Note: the PDK is modified. The flow below ran on ASAP7 with modified .lib files, in which the cells' delays, pin capacitances and power were randomly rescaled. The results are therefore not those of the original ASAP7. The other PDK files (.lef, .gds, wire RC) are unchanged.

### config.mk
export PLATFORM = asap7
export DESIGN_NAME = tap_sequencer_flat
export DESIGN_NICKNAME = d
export VERILOG_FILES = /design/src/rtl/tap_cmd_if.sv /design/src/rtl/tap_sequencer.sv /design/src/flat_wrapper.sv
export SDC_FILE = /design/constraint.sdc
export NUM_CORES = 1
export LEC_CHECK = 0
export ABC_CLOCK_PERIOD_IN_PS = 250
export BC_NLDM_LIB_FILES = /design/modified/asap7sc7p5t_AO_RVT_FF_nldm_211120.lib /design/modified/asap7sc7p5t_INVBUF_RVT_FF_nldm_220122.lib /design/modified/asap7sc7p5t_OA_RVT_FF_nldm_211120.lib /design/modified/asap7sc7p5t_SIMPLE_RVT_FF_nldm_211120.lib /design/modified/asap7sc7p5t_SEQ_RVT_FF_nldm_220123.lib
export CAP_MARGIN = 15
export CORE_UTILIZATION = 45
export CORNER = BC
export CTS_CLUSTER_DIAMETER = 50
export DETAILED_ROUTE_END_ITERATION = 7
export DONT_BUFFER_PORTS = 1
export GPL_TIMING_DRIVEN = 0
export PLACE_DENSITY_LB_ADDON = 0.15
export SYNTH_ARGS = -nofsm -noshare
export SYNTH_HDL_FRONTEND = slang
export SYNTH_SLANG_ARGS = --single-unit
export TNS_END_PERCENT = 100
### constraint.sdc
# times in ps, capacitances in fF
create_clock -name clk -period 250 [get_ports clk]
set_input_delay 25 -clock clk [delete_from_list [all_inputs] [get_ports clk]]
set_output_delay 25 -clock clk [all_outputs]
set_load 0.5 [all_outputs]
### src/rtl/tap_cmd_if.sv
// Command handshake between the test-mode register bank and the TAP master.
interface tap_cmd_if;
    logic       cmd_valid;
    logic       cmd_ready;
    logic [1:0] cmd_op;
    logic [7:0] cmd_key;
    logic [4:0] cmd_length;
    logic [2:0] cmd_mode;

    modport master (
        output cmd_valid, cmd_op, cmd_key, cmd_length, cmd_mode,
        input  cmd_ready
    );

    modport slave (
        input  cmd_valid, cmd_op, cmd_key, cmd_length, cmd_mode,
        output cmd_ready
    );
endinterface

### src/rtl/tap_sequencer.sv
// TAP master: expands one-word commands into tdi/tck/trstb bit-serial
// sequences and captures tdo on tck falling edges while tde is high.
module tap_sequencer #(
    parameter int         HALF_CYC  = 4,
    parameter int         SETUP_CYC = 1,
    parameter logic [7:0] KEY       = 8'h96
) (
    input  logic       clk,
    input  logic       rst,
    tap_cmd_if.slave   cmd,
    output logic       busy,
    output logic       done,
    input  logic       tdo,
    input  logic       tde,
    output logic [7:0] rx_data,
    output logic       tdi,
    output logic       tck,
    output logic       trstb
);

    if (SETUP_CYC < 1 || SETUP_CYC > HALF_CYC - 1) begin : g_param_check
        $error("tap_sequencer: SETUP_CYC must be in 1..HALF_CYC-1");
    end

    localparam int PW = $clog2(2 * HALF_CYC);
    localparam logic [PW-1:0] P_LAST = PW'(2 * HALF_CYC - 1);
    localparam logic [PW-1:0] P_RISE = PW'(SETUP_CYC);
    localparam logic [PW-1:0] P_FALL = PW'(SETUP_CYC + HALF_CYC);
    localparam logic [PW-1:0] P_SAMP = PW'(SETUP_CYC + HALF_CYC - 1);

    localparam logic [1:0] OP_RESET = 2'd0;
    localparam logic [1:0] OP_ATPG  = 2'd2;
    localparam logic [1:0] OP_SEND  = 2'd3;

    typedef enum logic [2:0] {
        IDLE,
        RST,
        SHIFT,
        TRAIL,
        DONE
    } state_t;

    state_t        state;
    logic          ready;
    logic [1:0]    op;
    logic [15:0]   sr;
    logic [3:0]    bit_cnt;
    logic [3:0]    last_bit;
    logic [PW-1:0] phase;
    logic [PW-1:0] phase_nxt;
    logic          bit_end;
    logic          tck_nxt;
    logic          sample;

    assign cmd.cmd_ready = ready;

    always_comb begin
        bit_end   = (phase == P_LAST);
        phase_nxt = bit_end ? '0 : phase + 1'b1;
        tck_nxt   = (phase_nxt >= P_RISE) && (phase_nxt < P_FALL);
        // Last high cycle: tck drops on this edge, so tdo is captured now.
        sample    = (phase == P_SAMP);
    end

    always_ff @(posedge clk) begin
        if (rst) begin
            state    <= IDLE;
            ready    <= 1'b0;
            busy     <= 1'b0;
            done     <= 1'b0;
            rx_data  <= '0;
            tdi      <= 1'b0;
            tck      <= 1'b0;
            trstb    <= 1'b0;
            op       <= '0;
            sr       <= '0;
            bit_cnt  <= '0;
            last_bit <= '0;
            phase    <= '0;
        end else begin
            unique case (state)
                IDLE: begin
                    tdi  <= 1'b0;
                    tck  <= 1'b0;
                    done <= 1'b0;
                    if (cmd.cmd_valid && ready) begin
                        ready   <= 1'b0;
                        busy    <= 1'b1;
                        op      <= cmd.cmd_op;
                        phase   <= '0;
                        bit_cnt <= '0;
                        if (cmd.cmd_op == OP_SEND) begin
                            state    <= SHIFT;
                            sr       <= {cmd.cmd_key, 8'h00};
                            last_bit <= 4'd7;
                            tdi      <= cmd.cmd_key[7];
                        end else begin
                            state <= RST;
                            trstb <= 1'b0;
                            if (cmd.cmd_op == OP_ATPG) begin
                                sr       <= {KEY, cmd.cmd_length, cmd.cmd_mode};
                                last_bit <= 4'd15;
                            end else begin
                                sr       <= {cmd.cmd_key, 8'h00};
                                last_bit <= 4'd7;
                            end
                        end
                    end else begin
                        ready <= 1'b1;
                    end
                end
                RST, SHIFT, TRAIL: begin
                    phase <= phase_nxt;
                    tck   <= tck_nxt;
                    if (sample && tde) begin
                        rx_data <= {rx_data[6:0], tdo};
                    end
                    if (bit_end) begin
                        if (state == RST) begin
                            if (bit_cnt == 4'd3) begin
                                bit_cnt <= '0;
                                trstb   <= 1'b1;
                                if (op == OP_RESET) begin
                                    state <= DONE;
                                    done  <= 1'b1;
                                end else begin
                                    state <= SHIFT;
                                    tdi   <= sr[15];
                                end
                            end else begin
                                bit_cnt <= bit_cnt + 4'd1;
                            end
                        end else if (state == SHIFT) begin
                            if (bit_cnt == last_bit) begin
                                bit_cnt <= '0;
                                tdi     <= 1'b0;
                                if (op == OP_SEND) begin
                                    state <= DONE;
                                    done  <= 1'b1;
                                end else begin
                                    state <= TRAIL;
                                end
                            end else begin
                                bit_cnt <= bit_cnt + 4'd1;
                                sr      <= {sr[14:0], 1'b0};
                                tdi     <= sr[14];
                            end
                        end else begin
                            state <= DONE;
                            done  <= 1'b1;
                        end
                    end
                end
                DONE: begin
                    done  <= 1'b0;
                    busy  <= 1'b0;
                    ready <= 1'b1;
                    tdi   <= 1'b0;
                    state <= IDLE;
                end
                default: begin
                    state <= IDLE;
                end
            endcase
        end
    end

endmodule

### src/flat_wrapper.sv
// flat-port wrapper written by rule: the top's interface ports become plain ports
module tap_sequencer_flat 
#(
    parameter int         HALF_CYC  = 4,
    parameter int         SETUP_CYC = 1,
    parameter logic [7:0] KEY       = 8'h96
)
  (clk, rst, busy, done, tdo, tde, rx_data, tdi, tck, trstb, cmd_cmd_valid, cmd_cmd_op, cmd_cmd_key, cmd_cmd_length, cmd_cmd_mode, cmd_cmd_ready);
  tap_cmd_if cmd_i ();
  input  logic clk;
  input  logic rst;
  output logic busy;
  output logic done;
  input  logic tdo;
  input  logic tde;
  output logic [7:0] rx_data;
  output logic tdi;
  output logic tck;
  output logic trstb;
  input wire logic [$bits(cmd_i.cmd_valid)-1:0] cmd_cmd_valid;
  input wire logic [$bits(cmd_i.cmd_op)-1:0] cmd_cmd_op;
  input wire logic [$bits(cmd_i.cmd_key)-1:0] cmd_cmd_key;
  input wire logic [$bits(cmd_i.cmd_length)-1:0] cmd_cmd_length;
  input wire logic [$bits(cmd_i.cmd_mode)-1:0] cmd_cmd_mode;
  output wire logic [$bits(cmd_i.cmd_ready)-1:0] cmd_cmd_ready;
  assign cmd_i.cmd_valid = cmd_cmd_valid;
  assign cmd_i.cmd_op = cmd_cmd_op;
  assign cmd_i.cmd_key = cmd_cmd_key;
  assign cmd_i.cmd_length = cmd_cmd_length;
  assign cmd_i.cmd_mode = cmd_cmd_mode;
  assign cmd_cmd_ready = cmd_i.cmd_ready;
  tap_sequencer #(.HALF_CYC(HALF_CYC), .SETUP_CYC(SETUP_CYC), .KEY(KEY)) u_core (.clk(clk), .rst(rst), .cmd(cmd_i), .busy(busy), .done(done), .tdo(tdo), .tde(tde), .rx_data(rx_data), .tdi(tdi), .tck(tck), .trstb(trstb));
endmodule
### asap7_excerpts/config.mk
# From asap7/config.mk (excerpt)
# A value set with ?= is a default, which the design's own settings replace.
export DONT_USE_CELLS          = *x1p*_ASAP7* *xp*_ASAP7*
export DONT_USE_CELLS          += SDF* ICG*
export IO_PLACER_H             ?= M4
export IO_PLACER_V             ?= M5
export MIN_ROUTING_LAYER       ?= M2
export MIN_CLK_ROUTING_LAYER   ?= M4
export MAX_ROUTING_LAYER       ?= M7
### asap7_excerpts/tech.lef
# From asap7/lef/asap7_tech_1x_201209.lef (excerpt)
LAYER M2
  TYPE ROUTING ;
  DIRECTION HORIZONTAL ;
  WIDTH 0.018 ;
  PITCH 0.045 0.036 ;
END M2
LAYER M3
  TYPE ROUTING ;
  DIRECTION VERTICAL ;
  PITCH 0.036 ;
  WIDTH 0.018 ;
END M3
LAYER M4
  TYPE ROUTING ;
  DIRECTION HORIZONTAL ;
  PITCH 0.048 ;
  WIDTH 0.024 ;
END M4
LAYER M5
  TYPE ROUTING ;
  DIRECTION VERTICAL ;
  PITCH 0.048 ;
  WIDTH 0.024 ;
END M5
LAYER M6
  TYPE ROUTING ;
  DIRECTION HORIZONTAL ;
  PITCH 0.064 ;
  WIDTH 0.032 ;
END M6
LAYER M7
  TYPE ROUTING ;
  DIRECTION VERTICAL ;
  PITCH 0.064 ;
  WIDTH 0.032 ;
  TYPE ROUTING ;
  DIRECTION VERTICAL ;
END M7
# From asap7/lef/asap7sc7p5t_28_R_1x_220121a.lef (excerpt)
SITE asap7sc7p5t
  CLASS CORE ;
  SIZE 0.054 BY 0.270 ;
END asap7sc7p5t
### asap7_excerpts/setRC.tcl
# From asap7/setRC.tcl (excerpt)
# Resistance in kohm and capacitance in fF, per um of wire. Final timing uses extracted values instead.
set_layer_rc -layer M2 -resistance 4.62311E-02 -capacitance 1.84542E-01
set_layer_rc -layer M3 -resistance 3.63251E-02 -capacitance 1.53955E-01
set_layer_rc -layer M4 -resistance 2.03083E-02 -capacitance 1.89434E-01
set_layer_rc -layer M5 -resistance 1.93005E-02 -capacitance 1.71593E-01
set_layer_rc -layer M6 -resistance 1.18619E-02 -capacitance 1.76146E-01
set_layer_rc -layer M7 -resistance 1.25311E-02 -capacitance 1.47030E-01
set_wire_rc -signal -resistance 3.23151E-02 -capacitance 1.73323E-01
set_wire_rc -clock -resistance 5.13971E-02 -capacitance 1.44549E-01
### asap7_excerpts/modified/cells.lib
/* Modified .lib (not the original ASAP7 values) */
/* Excerpt of the modified library that the flow read. It holds, for a selection of cell families,
   the type with the most total area after synthesis of run 1. Some cells of the worst setup path
   after synthesis of run 1 are included. Some of that path's arcs have their delay table, with only
   the index points near the path's slews and loads. Further tables are examples, with their first
   few index points only. All files have the units and conditions of the first. Other cells,
   attributes and tables are omitted. */
/* /design/modified/asap7sc7p5t_AO_RVT_FF_nldm_211120.lib (modified) */
library (asap7sc7p5t_AO_RVT_FF_nldm_211120) {
  delay_model : table_lookup;
  capacitive_load_unit (1,ff);
  leakage_power_unit : "1pW";
  time_unit : "1ps";
  voltage_unit : "1V";
  nom_voltage : 0.77;
  lu_table_template (delay_template_7x7_x1) {
    variable_1 : input_net_transition;
    variable_2 : total_output_net_capacitance;
  }
  power_lut_template (power_template_7x7_x1) {
    variable_1 : input_transition_time;
    variable_2 : total_output_net_capacitance;
  }
  cell (AO21x1_ASAP7_75t_R) {
    area : 0.08748;
    leakage_power () {
      value : 32.806;
    }
    pin (Y) {
      direction : output;
      function : "(A1 * A2) + (B)";
      max_capacitance : 46.08;
      timing () {
        related_pin : "A1";
        timing_sense : positive_unate;
        timing_type : combinational;
        cell_rise (delay_template_7x7_x1) {
          index_1 ("5, 10");
          index_2 ("0.72, 1.44, 2.88");
          values ( \
            "13.0438, 15.4501, 19.7602", \
            "13.9726, 16.3828, 20.6872" \
          );
        }
      }
      internal_power () {
        related_pin : "B";
        when : "(!A1 * !A2)";
        rise_power (power_template_7x7_x1) {
          index_1 ("5, 10");
          index_2 ("0.72, 1.44");
          values ( \
            "0.114598, 0.119989", \
            "0.109095, 0.113532" \
          );
        }
      }
    }
    pin (A1) {
      direction : input;
      capacitance : 0.855611;
    }
    pin (A2) {
      direction : input;
      capacitance : 0.875159;
    }
    pin (B) {
      direction : input;
      capacitance : 0.875559;
    }
  }
}
/* /design/modified/asap7sc7p5t_INVBUF_RVT_FF_nldm_220122.lib (modified) */
library (asap7sc7p5t_INVBUF_RVT_FF_nldm_211120) {
  lu_table_template (delay_template_7x7_x1) {
    variable_1 : input_net_transition;
    variable_2 : total_output_net_capacitance;
  }
  cell (BUFx2_ASAP7_75t_R) {
    area : 0.0729;
    leakage_power () {
      value : 35.6612;
    }
    pin (Y) {
      direction : output;
      function : "A";
      max_capacitance : 92.16;
      timing () {
        related_pin : "A";
        timing_sense : positive_unate;
        timing_type : combinational;
        cell_rise (delay_template_7x7_x1) {
          index_1 ("5, 10, 20");
          index_2 ("1.44, 2.88");
          values ( \
            "13.603, 16.0545", \
            "15.2375, 17.6828", \
            "18.1342, 20.5642" \
          );
        }
      }
    }
    pin (A) {
      direction : input;
      capacitance : 0.623205;
    }
  }
  cell (INVx1_ASAP7_75t_R) {
    area : 0.04374;
    leakage_power () {
      value : 23.4837;
    }
    pin (Y) {
      direction : output;
      function : "!A";
      max_capacitance : 46.08;
      timing () {
        related_pin : "A";
        timing_sense : negative_unate;
        timing_type : combinational;
        cell_rise (delay_template_7x7_x1) {
          index_1 ("5, 10");
          index_2 ("0.72, 1.44");
          values ( \
            "5.25102, 7.24765", \
            "6.74533, 8.94786" \
          );
        }
      }
    }
    pin (A) {
      direction : input;
      capacitance : 0.868319;
    }
  }
}
/* /design/modified/asap7sc7p5t_OA_RVT_FF_nldm_211120.lib (modified) */
library (asap7sc7p5t_OA_RVT_FF_nldm_211120) {
  lu_table_template (delay_template_7x7_x1) {
    variable_1 : input_net_transition;
    variable_2 : total_output_net_capacitance;
  }
  cell (OA211x2_ASAP7_75t_R) {
    area : 0.11664;
    leakage_power () {
      value : 83.5012;
    }
    pin (Y) {
      direction : output;
      function : "(A1 * B * C) + (A2 * B * C)";
      max_capacitance : 92.16;
    }
    pin (A1) {
      direction : input;
      capacitance : 0.800926;
    }
    pin (A2) {
      direction : input;
      capacitance : 0.84422;
    }
    pin (B) {
      direction : input;
      capacitance : 0.646785;
    }
    pin (C) {
      direction : input;
      capacitance : 0.661946;
    }
  }
  cell (OA21x2_ASAP7_75t_R) {
    area : 0.10206;
    pin (Y) {
      direction : output;
      function : "(A1 * B) + (A2 * B)";
      max_capacitance : 92.16;
      timing () {
        related_pin : "A2";
        timing_sense : positive_unate;
        timing_type : combinational;
        cell_rise (delay_template_7x7_x1) {
          index_1 ("20, 40");
          index_2 ("1.44, 2.88");
          values ( \
            "29.1714, 32.9953", \
            "34.8034, 38.7271" \
          );
        }
      }
    }
    pin (A1) {
      direction : input;
      capacitance : 0.915168;
    }
    pin (A2) {
      direction : input;
      capacitance : 0.959765;
    }
    pin (B) {
      direction : input;
      capacitance : 0.941755;
    }
  }
}
/* /design/modified/asap7sc7p5t_SIMPLE_RVT_FF_nldm_211120.lib (modified) */
library (asap7sc7p5t_SIMPLE_RVT_FF_nldm_250407) {
  lu_table_template (delay_template_7x7) {
    variable_1 : input_net_transition;
    variable_2 : total_output_net_capacitance;
  }
  power_lut_template (power_template_7x7) {
    variable_1 : input_transition_time;
    variable_2 : total_output_net_capacitance;
  }
  cell (AND5x1_ASAP7_75t_R) {
    area : 0.11664;
    cell_leakage_power : 26.7413;
    leakage_power () {
      value : 26.7413;
    }
    pin (Y) {
      direction : output;
      function : "(A * B * C * D * E)";
      max_capacitance : 368.64;
      timing () {
        related_pin : "D";
        timing_sense : positive_unate;
        timing_type : combinational;
        cell_rise (delay_template_7x7) {
          index_1 ("40, 80, 160");
          index_2 ("5.76, 11.52, 23.04");
          values ( \
            "69.2752, 92.7464, 137.567", \
            "73.7796, 97.497, 142.547", \
            "80.2248, 104.171, 149.339" \
          );
        }
      }
    }
    pin (A) {
      direction : input;
      capacitance : 0.611043;
    }
    pin (B) {
      direction : input;
      capacitance : 0.562722;
    }
    pin (C) {
      direction : input;
      capacitance : 0.561196;
    }
    pin (D) {
      direction : input;
      capacitance : 0.560848;
    }
    pin (E) {
      direction : input;
      capacitance : 0.605237;
    }
  }
  cell (NAND2x1_ASAP7_75t_R) {
    area : 0.08748;
    cell_leakage_power : 54.0369;
    leakage_power () {
      value : 54.0369;
    }
    pin (Y) {
      direction : output;
      function : "(!A) + (!B)";
      max_capacitance : 46.08;
      timing () {
        related_pin : "A";
        timing_sense : negative_unate;
        timing_type : combinational;
        cell_rise (delay_template_7x7) {
          index_1 ("5, 10, 20");
          index_2 ("0.72, 1.44");
          values ( \
            "10.3916, 13.0746", \
            "12.5879, 15.287", \
            "16.4744, 19.6858" \
          );
        }
      }
      internal_power () {
        related_pin : "B";
        rise_power (power_template_7x7) {
          index_1 ("5, 10, 20");
          index_2 ("0.72, 1.44, 2.88");
          values ( \
            "0.398848, 0.436069, 0.470127", \
            "0.363773, 0.396066, 0.433629", \
            "0.351373, 0.370692, 0.39661" \
          );
        }
      }
    }
    pin (A) {
      direction : input;
      capacitance : 1.2732;
    }
    pin (B) {
      direction : input;
      capacitance : 1.27505;
    }
  }
  cell (NOR2x1_ASAP7_75t_R) {
    area : 0.08748;
    cell_leakage_power : 32.5698;
    leakage_power () {
      value : 32.5698;
    }
    pin (Y) {
      direction : output;
      function : "(!A * !B)";
      max_capacitance : 46.08;
    }
    pin (A) {
      direction : input;
      capacitance : 1.60148;
    }
    pin (B) {
      direction : input;
      capacitance : 1.62316;
    }
  }
  cell (NOR3x1_ASAP7_75t_R) {
    area : 0.16038;
    pin (Y) {
      direction : output;
      function : "(!A * !B * !C)";
      max_capacitance : 46.08;
      timing () {
        related_pin : "B";
        timing_sense : negative_unate;
        timing_type : combinational;
        cell_rise (delay_template_7x7) {
          index_1 ("20, 40, 80");
          index_2 ("2.88, 5.76");
          values ( \
            "31.127, 44.5215", \
            "37.2189, 52.4709", \
            "45.4901, 64.1517" \
          );
        }
      }
      timing () {
        related_pin : "C";
        timing_sense : negative_unate;
        timing_type : combinational;
        cell_fall (delay_template_7x7) {
          index_1 ("20, 40");
          index_2 ("2.88, 5.76");
          values ( \
            "34.6555, 46.9521", \
            "44.7656, 58.2707" \
          );
        }
      }
    }
    pin (A) {
      direction : input;
      capacitance : 2.10979;
    }
    pin (B) {
      direction : input;
      capacitance : 2.05284;
    }
    pin (C) {
      direction : input;
      capacitance : 1.99508;
    }
  }
  cell (NOR3x2_ASAP7_75t_R) {
    area : 0.2916;
    pin (Y) {
      direction : output;
      function : "(!A * !B * !C)";
      max_capacitance : 92.16;
      timing () {
        related_pin : "B";
        timing_sense : negative_unate;
        timing_type : combinational;
        cell_rise (delay_template_7x7) {
          index_1 ("40, 80");
          index_2 ("1.44, 2.88");
          values ( \
            "23.6886, 28.8602", \
            "27.8628, 34.7212" \
          );
        }
      }
    }
    pin (A) {
      direction : input;
      capacitance : 4.26369;
    }
    pin (B) {
      direction : input;
      capacitance : 4.1681;
    }
    pin (C) {
      direction : input;
      capacitance : 3.86886;
    }
  }
  cell (OR3x1_ASAP7_75t_R) {
    area : 0.08748;
    cell_leakage_power : 40.7718;
    leakage_power () {
      value : 40.7718;
    }
    pin (Y) {
      direction : output;
      function : "(A) + (B) + (C)";
      max_capacitance : 46.08;
      timing () {
        related_pin : "A";
        timing_sense : positive_unate;
        timing_type : combinational;
        cell_rise (delay_template_7x7) {
          index_1 ("5, 10");
          index_2 ("0.72, 1.44");
          values ( \
            "11.7829, 14.238", \
            "13.4428, 15.901" \
          );
        }
      }
    }
    pin (A) {
      direction : input;
      capacitance : 0.751749;
    }
    pin (B) {
      direction : input;
      capacitance : 0.705165;
    }
    pin (C) {
      direction : input;
      capacitance : 0.743208;
    }
  }
  cell (XOR2x2_ASAP7_75t_R) {
    area : 0.16038;
    cell_leakage_power : 74.1284;
    leakage_power () {
      value : 74.1284;
    }
    pin (Y) {
      direction : output;
      function : "(A * !B) + (!A * B)";
      max_capacitance : 92.16;
      timing () {
        related_pin : "A";
        timing_sense : non_unate;
        timing_type : combinational;
        cell_rise (delay_template_7x7) {
          index_1 ("5, 10");
          index_2 ("1.44, 2.88");
          values ( \
            "34.9716, 38.8856", \
            "37.1931, 41.1133" \
          );
        }
      }
    }
    pin (A) {
      direction : input;
      capacitance : 0.975909;
    }
    pin (B) {
      direction : input;
      capacitance : 1.06011;
    }
  }
}
/* /design/modified/asap7sc7p5t_SEQ_RVT_FF_nldm_220123.lib (modified) */
library (asap7sc7p5t_SEQ_RVT_FF_nldm_220123) {
  lu_table_template (delay_template_7x7) {
    variable_1 : input_net_transition;
    variable_2 : total_output_net_capacitance;
  }
  power_lut_template (passive_power_template_7x1) {
    variable_1 : input_transition_time;
  }
  cell (DFFHQNx1_ASAP7_75t_R) {
    area : 0.2916;
    leakage_power () {
      value : 82.8839;
    }
    pin (QN) {
      direction : output;
      function : "IQN";
      max_capacitance : 46.08;
      timing () {
        related_pin : "CLK";
        timing_sense : non_unate;
        timing_type : rising_edge;
        cell_fall (delay_template_7x7) {
          index_1 ("5, 10");
          index_2 ("5.76, 11.52");
          values ( \
            "53.451, 69.1153", \
            "55.0712, 70.7199" \
          );
        }
      }
    }
    pin (CLK) {
      direction : input;
      capacitance : 0.553331;
      internal_power () {
        when : "(!D * !QN)";
        fall_power (passive_power_template_7x1) {
          index_1 ("5, 10, 20");
          values ( \
            "0.744537, 0.738527, 0.733178" \
          );
        }
      }
    }
    pin (D) {
      direction : input;
      capacitance : 0.658631;
    }
    ff (IQN,IQNN) {
      clocked_on : "CLK";
      next_state : "!D";
    }
  }
}
The following results are with the modified .lib, not the original.
## Word level (Yosys, flattened, before mapping)

Cells that the tools add are included.

- Register bits after elaboration: 46
- Input port bits: 23
- Word-level logic and storage cells: 121

- $add $sub $neg: 2
- Order comparisons: 2
- Eq/ne operators: 25
- Mux-type cells: 58
- Reductions and logical operators: 21

Operator list:

| cell | count |
|---|---|
| $mux 16 | 7 |
| $mux 4 | 8 |
| $pmux 16 s2 | 1 |
| $mux 3 | 10 |
| $mux 1 | 22 |
| $reduce_and 6->1 | 3 |
| $pmux 3 s2 | 2 |
| $ne 2x1->1 const B | 5 |
| $pmux 1 s2 | 5 |
| $eq 3x3->1 const B | 3 |
| $ne 3x3->1 const B | 3 |
| $ne 4x3->1 const B | 2 |
| $pmux 4 s2 | 1 |
| $reduce_and 2->1 | 4 |
| $reduce_and 4->1 | 2 |
| $eq 2x2->1 const B | 3 |
| $eq 3x2->1 const B | 2 |
| $ne 2x2->1 const B | 3 |
| $reduce_bool 2->1 | 3 |
| $reduce_and 5->1 | 1 |
| $add 4x1->4 const B | 1 |
| $eq 4x2->1 const B | 1 |
| $eq 4x4->1 | 1 |
| $add 3x1->3 const B | 1 |
| other kinds (12) | 14 |

## Longest topological paths before layout

Gate-level depths: netlist of run 1.

- Depth after elaboration: 7
- Gate-level depth with buffers: 7
- Gate-level depth less buffers: 5

## Least setup slack after synthesis of run 1

No wires, ideal clock.

- Path kind: reg2reg
- From: reg u_core.phase[2]
- To: reg u_core.bit_cnt[2]
- Library setup time: 16.3 ps
- Arrival: 251.3 ps
- Path slack: -17.6 ps
- Cell stages (with the launch flop): 6
- Buffers on the path: 0
- Clock period less this slack: 267.6 ps
- Cells stage by stage: DFFHQNx1 -> NOR3x2 -> NOR3x1 -> NOR3x1 -> AND5x1 -> OA21x2

- Longest elaborated chain between the ends: 3

RTL lines:

| what | line | text |
|---|---|---|
| from (decl) | tap_sequencer.sv:49 | `logic [PW-1:0] phase;` |
| from (signal assigned) | tap_sequencer.sv:113 | `phase <= phase_nxt;` |
| $eq 3x3->1 | tap_sequencer.sv:58 | `bit_end = (phase == P_LAST);` |
| $ne 2x1->1 (no line) | -- |  |
| $reduce_and 4->1 (no line) | -- |  |
| to (signal assigned) | tap_sequencer.sv:131 | `bit_cnt <= bit_cnt + 4'd1;` |
| to (signal assigned) | tap_sequencer.sv:144 | `bit_cnt <= bit_cnt + 4'd1;` |
| to (decl) | tap_sequencer.sv:47 | `logic [3:0] bit_cnt;` |

No other way between the ends.
A chain may end at the register's enable or synchronous reset.

## Final worst setup path of run 1

- From: reg u_core.state[0]
- To: reg u_core.sr[2]

- Longest elaborated chain between the ends: 4

RTL lines:

| what | line | text |
|---|---|---|
| from (decl) | tap_sequencer.sv:43 | `state_t state;` |
| from (signal assigned) | tap_sequencer.sv:67 | `state <= IDLE;` |
| from (signal assigned) | tap_sequencer.sv:93 | `state <= SHIFT;` |
| from (signal assigned) | tap_sequencer.sv:98 | `state <= RST;` |
| $eq 3x2->1 (tied with other cells) | tap_sequencer.sv:81 | `unique case (state)` |
| $reduce_or 3->1 | tap_sequencer.sv:81 |  |
| $ne 2x2->1 (no line) (tied with other cells) | -- |  |
| $reduce_and 6->1 (no line) | -- |  |
| to (signal assigned) | tap_sequencer.sv:94 | `sr <= {cmd.cmd_key, 8'h00};` |
| to (signal assigned) | tap_sequencer.sv:101 | `sr <= {KEY, cmd.cmd_length, cmd.cmd_mode};` |
| to (signal assigned) | tap_sequencer.sv:104 | `sr <= {cmd.cmd_key, 8'h00};` |
| to (decl) | tap_sequencer.sv:46 | `logic [15:0] sr;` |

Several ways; a longest one is shown, not always the timed one.

## Use of the excerpt's cells after synthesis of run 1

Instances and area:

| cell | count | area of all instances (um^2) |
|---|---|---|
| DFFHQNx1 | 44 | 12.830 |
| NAND2x1 | 32 | 2.799 |
| AO21x1 | 28 | 2.449 |
| OA211x2 | 18 | 2.100 |
| AND5x1 | 17 | 1.983 |
| NOR2x1 | 21 | 1.837 |
| INVx1 | 28 | 1.225 |
| OA21x2 | 11 | 1.123 |
| BUFx2 | 12 | 0.875 |
| OR3x1 | 9 | 0.787 |
| NOR3x1 | 4 | 0.642 |
| NOR3x2 | 1 | 0.292 |
| XOR2x2 | 1 | 0.160 |
| types not in the excerpt (28) | 72 | 8.602 |
| total | 298 | 37.704 |

## Slew, load and delay along the worst setup path after synthesis of run 1

No wires, ideal clock.

- Path kind: reg2reg
- Clock arrival at the launching flip-flop: 0.0 ps

Arc by arc:

| cell | timing arc | edge in and out | input transition (ps) | fanout | load (fF) | cell delay (ps) | output arrival (ps) |
|---|---|---|---|---|---|---|---|
| DFFHQNx1 | CLK -> QN | rise -> fall | 0.0 | 4 | 6.62 | 54.2 | 54.2 |
| NOR3x2 | B -> Y | fall -> rise | 44.7 | 2 | 2.64 | 28.7 | 82.8 |
| NOR3x1 | C -> Y | rise -> fall | 35.3 | 3 | 3.46 | 45.0 | 127.9 |
| NOR3x1 | B -> Y | fall -> rise | 53.8 | 4 | 3.59 | 44.1 | 172.0 |
| AND5x1 | D -> Y | rise -> rise | 59.5 | 1 | 0.96 | 51.8 | 223.8 |
| OA21x2 | A2 -> Y | rise -> rise | 21.5 | 1 | 0.66 | 27.5 | 251.3 |

- Arrival: 251.3 ps
- Data required time: 233.7 ps
- Path slack: -17.6 ps

The following results are with the modified .lib, not the original.
==> results of run 1 <==
==> through the flow <==
step / cell area, um^2 / hold slack (ps) / utilization, % / setup TNS [ps] / instances
after global placement: 41.60 / 46.86 / 51.16 / -475.7 / 364
after global routing: 47.04 / 1.477 / 57.84 / -326.2 / 411
after floorplan: 39.67 / 44.06 / - / -118.7 / 298
final: 47.04 / 3.926 / 57.84 / -250.6 / 411
after CTS: 46.06 / 3.894 / 56.64 / -224.6 / 403
after detailed placement: 41.60 / 46.90 / 51.16 / -482.3 / 364
==> critical path: stages, from the launching register on <==
cell	delay, ps
DFFHQNx1	48
BUFx12	22
AND2x4	27
OR3x2	21
AND4x2	60
BUFx6f	23
AND5x2	39
AO21x1	14
==> worst paths after layout <==
| check | from | end | slack, ps | depth (start not counted) |
|---|---|---|---|---|
| worst max-delay path | u_core.state[0] | u_core.sr[2] | -17 | 7 |
| worst max register to register | u_core.state[0] | u_core.sr[2] | -17 | 7 |
| worst min register to register | u_core.last_bit[2] | u_core.last_bit[2] | 50 | 1 |
| worst min-delay path | cmd_cmd_mode[0] | u_core.sr[0] | 4 | 2 |
==> logic make-up after synthesis <==
kind of cell	share of synthesized area (%)
XOR/XNOR	0.4254
AO/OA/AOI/OAI	21.73
AND/OR/NAND/NOR	34.30
buffers and inverters	9.513
flip-flops	34.03
==> state kept, by name, summed over array words and instances, names as in the netlist <==
name                  flops
u_core.tdi                1
u_core.bit_cnt            4
u_core.state              3
u_core.busy               1
u_core.trstb              1
u_core.cmd.cmd_ready      1
u_core.phase              3
u_core.rx_data            8
u_core.sr                16
u_core.done               1
u_core.tck                1
u_core.last_bit           2
u_core.op                 2
==> power breakdown <==
| part | internal (W) | switching, W | total, W |
|---|---|---|---|
| logic | 0.000562 | 0.000514 | 0.00108 |
| clock network | 0.0000812 | 0.000108 | 0.000190 |
| registers | 0.000390 | 0.0000613 | 0.000452 |
| total | 0.00103 | 0.000683 | 0.00172 |
==> timing repair <==
item | 4_1_cts | 5_1_grt
endpoints found under the setup margin | 31 | 29
endpoints found under the hold margin | 2 | 0
resized for setup | 9 | 5
setup buffers | 27 | 8
cloned | 2 | 0
pin swaps | 13 | 10
hold buffers | 2 | 0
==> layer usage <==
layer	wire length (um)	vias to the layer above
M1	-	1139
M2	355	1549
M3	360	159
M4	81	21
M5	19	0
M6	0	0
M7	0	-
==> cell usage in the layout, fill, tap and decap left out, types with 2 or more instances in the layout <==
cell,count
OA211x2,18
AND5x2,16
AOI21x1,7
NAND2x1,32
BUFx2,17
AND4x2,2
NOR2x1,20
OA21x2,11
AND2x4,2
OR3x2,4
BUFx3,37
DFFHQNx1,41
NOR3x1,3
AO21x1,28
BUFx6f,8
AO21x2,10
AND5x1,2
DFFHQNx2,3
AND4x1,5
AND2x2,6
AND3x1,5
NOR3x2,2
OR3x4,3
INVx1,27
OR2x2,3
OR3x1,9
NAND2x2,3
NOR2x2,2
==> final cells by class <==
class,instances,area (um^2),area share (%)
clock buffers,6,0.6853,1.457
plain buffers,22,2.464,5.239
inverters,28,1.239,2.635
repair buffers,39,3.543,7.533
flip-flops and latches,44,12.87,27.37
clock inverters,2,0.1750,0.3720
well taps,66,1.925,4.092
multi-input cells,204,24.13,51.30
==> results.txt, run 1 <==
Status: complete, but fails checks
Failing checks: negative setup slack
Clock Skew: 5.648 ps
Most frequent cell after synthesis: DFFHQNx1
Mapped cell area: 37.70 um^2
CTS Sinks: 44
MaxCap Viol Count: 0
Dpl hpwl: 546.8 um
FFs w/ async S/R, synth: 0%
Final period util: 107.0%
Final nets: 367
Peak supply drop: 7208 uV
Commonest cells post-synth: 44 x DFFHQNx1, 32 x NAND2x1, 28 x AO21x1, 28 x INVx1, 21 x NOR2x1
Net count after synthesis: 321
Slew @ Worst Pin: 99.04 ps
Setup ws final: -17.41 ps
Largest net degree at the start of global routing: 16
Max-slew headroom: 69.05%
Vias in the first global route: 2687
Clock Latency Late Sink: 48 ps
Most used DFF post-synth: DFFHQNx1
RSZ-0062 raised after global routing: true
Crit start category: register
Gpl congestion: 0.5165
Row count: 33
Grt M4 use: 2.874%
Final setup viols: 22
Post-synthesis sequential element count: 44
Place WS: -26.29 ps
Crit path DAT: 305 ps
DRC: 0
Setup Crit Path Kind: register to register
Antenna Cells: 0
DIE AREA: 124.4 um^2
Layout area overhead: 24.75%
Most Used Layer, Global Route: M2
Total power: 0.001717 W
Initial Util: 46.37%
Critical Path RT: 287 ps
Via density: 6.978
1st-iter DRT viols: 60
IO Port Bufs: 0
Fmax: 3740 MHz
Ports: 37
First-pass GRT wire length: 1289 um
Static Leak: 17.47 nW
CTS Buffer Depth: 2
Die height: 11.15 um
Root buffer cell: BUFx2
M3 Resource Use GR: 14.73%
Top cells by area, synth: DFFHQNx1 34%, NAND2x1 7.4%, AO21x1 6.5%, OA211x2 5.6%, AND5x1 5.3%
Gate Count Post-Synth: 298
Grt ovf: 0
# fillers: 423
Crit. End Element: register
Synth warn: 1
Core box area: 81.31 um^2
Top cell type's share of synthesized area: 34.03%
All-layer global routing usage: 8.121%
Post-synthesis sequential area ratio: 34.03%
DR WL/cell: 1.988 um
Max-slew violation count: 0
Fin crit period: 267.4 ps
Vias: 2868
ANT nets after route: 0
GR Util M2: 20.13%
Synth unique cells: 41
Cell taking the most area after synthesis: DFFHQNx1
CTS Buf Count: 5
Hold WC Path Type: primary input to register
Final Hold Viols: 0
PwrDens: 36510 nW/um^2
Routed wire length: 817 um
CTS H-tree depth: 2
DRT Pass-1 Iters: 4
Mean post-synth cell area: 0.1265 um^2
TritonCTS clock tree: done
Crit Path Max Fanout: 6
Chip width: 11.15 um
Fraction of layout cells with a size suffix above 1: 46.38%
Clock slew at reported path FFs: 39 ps
No activity file was read; power rests on OpenSTA's default activity.
==> inputs of run 2 (changes only) <==
--- a/config.mk
+++ b/config.mk
@@ -8,13 +8,13 @@
 export ABC_CLOCK_PERIOD_IN_PS = 250
 export BC_NLDM_LIB_FILES = /design/modified/asap7sc7p5t_AO_RVT_FF_nldm_211120.lib /design/modified/asap7sc7p5t_INVBUF_RVT_FF_nldm_220122.lib /design/modified/asap7sc7p5t_OA_RVT_FF_nldm_211120.lib /design/modified/asap7sc7p5t_SIMPLE_RVT_FF_nldm_211120.lib /design/modified/asap7sc7p5t_SEQ_RVT_FF_nldm_220123.lib
 export CAP_MARGIN = 15
-export CORE_UTILIZATION = 45
+export CORE_UTILIZATION = 41
 export CORNER = BC
 export CTS_CLUSTER_DIAMETER = 50
 export DETAILED_ROUTE_END_ITERATION = 7
 export DONT_BUFFER_PORTS = 1
 export GPL_TIMING_DRIVEN = 0
-export PLACE_DENSITY_LB_ADDON = 0.15
+export PLACE_DENSITY = 0.64
 export SYNTH_ARGS = -nofsm -noshare
 export SYNTH_HDL_FRONTEND = slang
 export SYNTH_SLANG_ARGS = --single-unit
The following results are with the modified .lib, not the original.
==> run 2 against run 1 <==
  * Final area decreased by 1.8%
  * Die area increased by 8.0%
  * Highest routed layer unchanged
  * Hold slack improved by 6.3 ps
  * Critical endpoint is now u_core.sr[7]
  * First-iteration DRC count decreased by 17%
  * Final cell count increased by 0.24%
  * Clock skew decreased by 1.0 ps
  * Sequential share of layout area increased by 0.51 points
  * Global-route usage decreased by 0.68 points
  * Wire length increased by 1.1%
  * Combinational power about the same
  * The flow still finishes with violations (negative setup slack)
  * Via count decreased by 1.5%
  * Critical path type unchanged
==> results.txt, run 2 (synthesis results as in run 1) <==
Antenna Cells: 0 (unchanged)
Fraction of layout cells with a size suffix above 1: 44.44% (was 46.38%)
Commonest cells after routing, fill and taps aside: 41 x DFFHQNx1, 32 x NAND2x1, 28 x AO21x1, 28 x BUFx3, 27 x INVx1 (was 41 x DFFHQNx1, 37 x BUFx3, 32 x NAND2x1, 28 x AO21x1, 27 x INVx1)
Top flop regs: u_core.sr (16), u_core.rx_data (8), u_core.bit_cnt (4) (unchanged)
IO Port Bufs: 0 (unchanged)
Combinational share of power: 64.2% (was 62.7%)
Grt ovf: 0 (unchanged)
Initial Util: 41.74% (was 46.37%)
Vias in the first global route: 2654 (was 2687)
# fillers: 476 (was 423)
MaxCap Viol Count: 0 (unchanged)
Largest register FFs: 16 (unchanged)
Internal power: 0.0009847 W (was 0.001034 W)
Via density: 6.859 (was 6.978)
R2R Setup Slk: -10 ps (was -17 ps)
First-pass GRT wire length: 1297 um (was 1289 um)
Root buffer cell: BUFx2 (unchanged)
Vias: 2826 (was 2868)
Largest net degree at the start of global routing: 14 (was 16)
FF-to-FF path depth: 8 (was 7)
PwrDens: 35630 nW/um^2 (was 36510 nW/um^2)
Switching power: 0.0006605 W (was 0.0006834 W)
Chip width: 11.59 um (was 11.15 um)
Non-Filler Instances: 412 (was 411)
Crit. End Element: register (unchanged)
Most common cell on crit path: BUFx6f
Peak supply drop: 7669 uV (was 7208 uV)
Die height: 11.59 um (was 11.15 um)
Final instance area: 46.17 um^2 (was 47.04 um^2)
CTS Buf Count: 5 (unchanged)
Setup ws final: -9.569 ps (was -17.41 ps)
Hold WC Path Type: primary input to register (unchanged)
Max-slew headroom: 69.85% (was 69.05%)
Slew @ Worst Pin: 96.48 ps (was 99.04 ps)
Reg2Reg Capture Point: u_core.sr[7] (was u_core.sr[2])
Sw Ratio: 40.14% (was 39.79%)
Crit path DAT: 295 ps (was 305 ps)
Slowest CP cell: DFFHQNx1 (was AND4x2)
Worst r2r src: u_core.state[0] (unchanged)
DRT Pass-1 Iters: 2 (was 4)
Ports: 37 (unchanged)
Hold Path Origin: cmd_cmd_valid (was cmd_cmd_mode[0])
CP Cell Sequence: BUFx12, AND2x4, OR3x2, AND4x2, BUFx6f, BUFx6f, AND5x2, AO21x2 (was BUFx12, AND2x4, OR3x2, AND4x2, BUFx6f, AND5x2, AO21x1)
Status: complete, but fails checks (unchanged)
DIE AREA: 134.3 um^2 (was 124.4 um^2)
Max-slew violation count: 0 (unchanged)
1st-iter DRT viols: 50 (was 60)
Fmax: 3853 MHz (was 3740 MHz)
Row count: 35 (was 33)
Slowest stage delay, CP: 47 ps (was 60 ps)
Final setup viols: 16 (was 22)
Static Leak: 17.27 nW (was 17.47 nW)
All-layer global routing usage: 7.436% (was 8.121%)
ANT nets after route: 0 (unchanged)
TritonCTS clock tree: done (unchanged)
Register with the most flip-flops: u_core.sr (unchanged)
Clock Latency Late Sink: 45 ps (was 48 ps)
Clock Skew: 4.624 ps (was 5.648 ps)
Crit Path Max Fanout: 7 (was 6)
Flop pwr share: 27.4% (was 26.3%)
Fin crit period: 259.6 ps (was 267.4 ps)
Commonest non-fill, non-tap cell in the layout: DFFHQNx1 (unchanged)
Post-DP Area: 41.71 um^2 (was 41.60 um^2)
Clock share of power: 8.3% (was 11.0%)
Final Hold Viols: 0 (unchanged)
DR WL/cell: 2.005 um (was 1.988 um)
CTS Sinks: 44 (unchanged)
Layout area overhead: 22.47% (was 24.75%)
CTS H-tree depth: 2 (unchanged)
DRC: 0 (unchanged)
Critical Path RT: 285 ps (was 287 ps)
Routed wire length: 826 um (was 817 um)
Gpl congestion: 0.5044 (was 0.5165)
Failing checks: negative setup slack (unchanged)
CTS Buffer Depth: 2 (unchanged)
Final period util: 103.8% (was 107.0%)
Dpl hpwl: 551.6 um (was 546.8 um)
Crit start category: register (unchanged)
Final nets: 364 (was 367)
Setup Crit Path Kind: register to register (unchanged)
Core box area: 90.32 um^2 (was 81.31 um^2)
Hold path depth: 3 (was 2)
Clock slew at reported path FFs: 34 ps (was 39 ps)
Hold Path End: u_core.phase[0] (was u_core.sr[0])
Placed cell count: 368 (was 364)
RSZ-0062 raised after global routing: true (unchanged)
## run 2: cell count changes in the layout (fill, tap and decap cells not counted), sizes merged
cell  previous run  this run
BUF             67        64
## run 2: final cells by class
class	instances	area, um^2	area share, %
multi-input combinational	204	23.42	50.71
sequential	44	12.87	27.88
timing repair buffer	36	3.397	7.357
buffer	22	2.639	5.715
tap	70	2.041	4.421
inverter	28	1.239	2.684
clock buffer	6	0.4374	0.9473
clock inverter	2	0.1312	0.2842
## run 2: how the worst max path moves through the flow
stage | startpoint | to | slack [ps] | cells past startpoint
6_report | u_core.state[0] | u_core.sr[7] | -10 | 8
2_1_floorplan | u_core.state[0] | u_core.bit_cnt[2] | -11 | 6
4_1_cts | u_core.state[0] | u_core.sr[11] | -5 | 8
5_1_grt | u_core.state[0] | u_core.sr[7] | -14 | 8
3_3_place_gp | u_core.bit_cnt[0] | u_core.sr[9] | -26 | 6
3_5_place_dp | u_core.state[0] | u_core.sr[11] | -26 | 7
## run 2: stage by stage
stage               setup WS, ps  setup TNS [ps]  total power (W)  hold slack [ps]  utilization, %
floorplan                 -11.38          -118.7         0.001255            44.06               -
CTS                       -5.392          -50.03         0.001591            9.376           50.12
global placement          -25.78          -468.4         0.001324            47.02           46.18
finish                    -9.569          -104.3         0.001645            10.24           51.12
global route              -13.73          -198.6         0.001687            8.656           51.12
detailed placement        -25.81          -461.4         0.001324            47.10           46.18
## run 2: power groups by stage
stage / sequential (W) / clock (W) / combinational (W)
finish: 0.000451 / 0.000137 / 0.00106
global route: 0.000456 / 0.000145 / 0.00109
CTS: 0.000451 / 0.000139 / 0.00100
detailed placement: 0.000463 / 0 / 0.000861
global placement: 0.000463 / 0 / 0.000860
floorplan: 0.000459 / 0 / 0.000796
## run 2: what timing repair did
| action | in CTS | in global routing |
|---|---|---|
| hold endpoints to repair | 3 | 0 |
| endpoints found under the setup margin | 30 | 24 |
| resized for setup | 8 | 7 |
| hold buffers | 3 | 0 |
| setup buffers | 25 | 6 |
| gates cloned | 0 | 2 |
| pin swaps | 15 | 11 |
## run 2: critical path: cells and delay by family, from the launching register on
| family | cells | cell delay [ps] |
|---|---|---|
| buffers and inverters | 3 | 59 |
| AOI/OAI and AO/OA | 1 | 15 |
| and+or+nand+nor | 4 | 126 |
| DFF | 1 | 46 |
## run 2: metal layers
layer	routed length [um]	GRT usage [%]	vias up
M7	0	0	-
M6	0	0	0
M5	26	2.032	0
M4	77	2.319	21
M3	367	13.54	126
M2	354	18.56	1547
M1	-	-	1132
==> inputs of run 3 (changes only) <==
--- a/config.mk
+++ b/config.mk
@@ -5,7 +5,7 @@
 export SDC_FILE = /design/constraint.sdc
 export NUM_CORES = 1
 export LEC_CHECK = 0
-export ABC_CLOCK_PERIOD_IN_PS = 250
+export ABC_CLOCK_PERIOD_IN_PS = 230
 export BC_NLDM_LIB_FILES = /design/modified/asap7sc7p5t_AO_RVT_FF_nldm_211120.lib /design/modified/asap7sc7p5t_INVBUF_RVT_FF_nldm_220122.lib /design/modified/asap7sc7p5t_OA_RVT_FF_nldm_211120.lib /design/modified/asap7sc7p5t_SIMPLE_RVT_FF_nldm_211120.lib /design/modified/asap7sc7p5t_SEQ_RVT_FF_nldm_220123.lib
 export CAP_MARGIN = 15
 export CORE_UTILIZATION = 41
==> constraint.sdc (replaced) <==
# times in ps, capacitances in fF
create_clock -name clk -period 230 [get_ports clk]
set_input_delay 23 -clock clk [delete_from_list [all_inputs] [get_ports clk]]
set_output_delay 23 -clock clk [all_outputs]
set_load 0.5 [all_outputs]
The following results are with the modified .lib, not the original.
==> run 3 against run 2 <==
  * The run still ends with negative setup slack unresolved
  * Wire length shrank 0.61%
  * Core utilization grew 2.0 points
  * Die area is the same
  * Hold slack lost 7.1 ps
  * Sequential power grew 8.6%
  * Via count grew 2.5%
  * Final cell count grew 1.9%
  * Setup slack lost 14 ps
  * Sequential share of layout area shrank 1.0 points
  * First-iteration DRC count grew 4.0%
  * Register-to-register slack lost 14 ps
  * Highest routed layer unchanged
==> results.txt, run 3 (synthesis results as in run 1) <==
Final setup viols: 32 (was 16)
Hold Path Origin: cmd_cmd_mode[0] (was cmd_cmd_valid)
Antenna Cells: 0 (unchanged)
Routed wire length: 821 um (was 826 um)
Final nets: 372 (was 364)
First-pass GRT wire length: 1333 um (was 1297 um)
Dpl hpwl: 548.9 um (was 551.6 um)
MaxCap Viol Count: 0 (unchanged)
CTS Buffer Depth: 2 (unchanged)
CTS Sinks: 44 (unchanged)
Clock Latency Late Sink: 45 ps (about the same)
Peak supply drop: 9107 uV (was 7669 uV)
Crit Path Max Fanout: 6 (was 7)
Place WS: -45.54 ps (was -25.81 ps)
Switching power: 0.0007487 W (was 0.0006605 W)
Flop pwr share: 26.1% (was 27.4%)
Fraction of layout cells with a size suffix above 1: 48.29% (was 44.44%)
Crit start category: register (unchanged)
# fillers: 451 (was 476)
Crit path DAT: 290 ps (was 295 ps)
Sw Ratio: 39.87% (was 40.14%)
Final Hold Viols: 0 (unchanged)
Max-slew headroom: 78.98% (was 69.85%)
Hold WC Path Type: primary input to register (unchanged)
Hold path depth: 2 (was 3)
Initial Util: 41.74% (unchanged)
All-layer global routing usage: 7.587% (was 7.436%)
Final period util: 110.4% (was 103.8%)
Grt ovf: 0 (unchanged)
Root buffer cell: BUFx2 (unchanged)
R2R Setup Slk: -24 ps (was -10 ps)
Row count: 35 (unchanged)
Slowest stage delay, CP: 47 ps (about the same)
Final instance area: 47.94 um^2 (was 46.17 um^2)
Clock slew at reported path FFs: 35 ps (was 34 ps)
Slew @ Worst Pin: 67.26 ps (was 96.48 ps)
Clock share of power: 8.3% (about the same)
DRC: 0 (unchanged)
Crit. End Element: register (unchanged)
Status: complete, but fails checks (unchanged)
Clock Skew: 4.508 ps (was 4.624 ps)
FF-to-FF path depth: 8 (unchanged)
IO Port Bufs: 0 (unchanged)
Chip width: 11.59 um (unchanged)
Commonest cells after routing, fill and taps aside: 41 x DFFHQNx1, 38 x BUFx3, 30 x NAND2x1, 28 x AO21x1, 25 x INVx1 (was 41 x DFFHQNx1, 32 x NAND2x1, 28 x AO21x1, 28 x BUFx3, 27 x INVx1)
RSZ-0062 raised after global routing: true (unchanged)
CP Cell Sequence: BUFx12, AND2x4, OR3x2, AND4x2, BUFx6f, BUFx12f, AND5x2, AO21x2 (was BUFx12, AND2x4, OR3x2, AND4x2, BUFx6f, BUFx6f, AND5x2, AO21x2)
Total power: 0.001878 W (was 0.001645 W)
Largest net degree at the start of global routing: 14 (unchanged)
Fmax: 3939 MHz (was 3853 MHz)
Setup Crit Path Kind: register to register (unchanged)
ANT nets after route: 0 (unchanged)
Register with the most flip-flops: u_core.sr (unchanged)
Gpl congestion: 0.5074 (was 0.5044)
Internal power: 0.001129 W (was 0.0009847 W)
Vias: 2896 (was 2826)
Failing checks: negative setup slack (unchanged)
Reg2Reg Capture Point: u_core.sr[12] (was u_core.sr[7])
Max-slew violation count: 0 (unchanged)
Vias in the first global route: 2750 (was 2654)
Fin crit period: 253.9 ps (was 259.6 ps)
Top flop regs: u_core.sr (16), u_core.rx_data (8), u_core.bit_cnt (4) (unchanged)
Largest register FFs: 16 (unchanged)
Static Leak: 18.05 nW (was 17.27 nW)
DIE AREA: 134.3 um^2 (unchanged)
DRT Pass-1 Iters: 3 (was 2)
DR WL/cell: 1.955 um (was 2.005 um)
Die height: 11.59 um (unchanged)
Layout area overhead: 27.15% (was 22.47%)
CTS Buf Count: 5 (unchanged)
Combinational share of power: 65.6% (was 64.2%)
Ports: 37 (unchanged)
CTS H-tree depth: 2 (unchanged)
Post-DP Area: 41.79 um^2 (was 41.71 um^2)
TritonCTS clock tree: done (unchanged)
Via density: 6.895 (was 6.859)
Setup ws final: -23.88 ps (was -9.569 ps)
Slowest CP cell: DFFHQNx1 (unchanged)
PwrDens: 39170 nW/um^2 (was 35630 nW/um^2)
Critical Path RT: 266 ps (was 285 ps)
1st-iter DRT viols: 52 (was 50)
Hold Path End: u_core.sr[0] (was u_core.phase[0])
Core box area: 90.32 um^2 (unchanged)
Commonest non-fill, non-tap cell in the layout: DFFHQNx1 (unchanged)
Worst r2r src: u_core.state[0] (unchanged)
==> run 3: changes by cell type in the layout (fill, tap and decap cells not counted), sizes merged <==
cell  change
BUF       +8
==> run 3: final cells by class <==
cell class                 instances  area [um^2]  share of cell area (%)
clock buffer                       6       0.4811                   1.004
sequential                        44        12.87                   26.86
inverter                          28        1.283                   2.676
multi-input combinational        204        24.23                   50.55
buffer                            22        2.741                   5.718
tap                               70        2.041                   4.258
clock inverter                     2       0.1166                  0.2433
timing repair buffer              44        4.170                   8.698
==> run 3: how the worst max path moves through the flow <==
stage                          startpoint                end  slack, ps  cells after the start
final                     u_core.state[0]      u_core.sr[12]        -24                      8
after global routing      u_core.state[0]      u_core.sr[13]        -28                      8
after CTS                 u_core.state[0]       u_core.sr[4]        -33                      7
after detailed placement  u_core.state[0]       u_core.sr[8]        -46                      7
after global placement    u_core.state[0]      u_core.sr[10]        -46                      7
after floorplan           u_core.state[0]  u_core.bit_cnt[2]        -31                      6
==> run 3: timing repair <==
action / CTS / global route
setup endpoints to repair: 37 / 36
setup buffers: 34 / 6
hold endpoints to repair: 2 / 0
pin swaps: 19 / 13
hold buffers: 2 / 0
cloned: 2 / 0
gates resized for setup: 16 / 11
==> run 3: power groups by stage <==
stage	registers (W)	logic, W	clock network (W)
after floorplan	0.000499	0.000872	0
after global placement	0.000503	0.000942	0
after detailed placement	0.000503	0.000944	0
after CTS	0.000490	0.00115	0.000158
after global routing	0.000494	0.00127	0.000166
final	0.000490	0.00123	0.000156
==> run 3: routing by layer <==
layer  global-route usage (%)  part of all wire, %  wire, um  vias up
M1                          -                    -         -     1149
M2                      19.03                   45       367     1595
M3                      14.11                   45       368      130
M4                      2.170                  7.3        60       22
M5                      1.817                  2.9        24        0
M6                          0                    0         0        0
M7                          0                    0         0        -
==> run 3: through the flow <==
step / TNS [ps] / utilization, % / hold slack, ps / instances
2_1_floorplan: -611.1 / - / 44.03 / 298
3_3_place_gp: -1048 / 46.26 / 45.04 / 368
3_5_place_dp: -1037 / 46.26 / 45.17 / 368
4_1_cts: -634.3 / 51.93 / 3.001 / 414
5_1_grt: -713.9 / 53.08 / 0.1252 / 420
6_report: -551.8 / 53.08 / 3.111 / 420
==> run 3: critical path: cells and delay by family, from the launching register on <==
family	cells	cell delay [ps]
compound gates	1	15
buf+inv	3	57
simple gates	4	120
flops	1	47
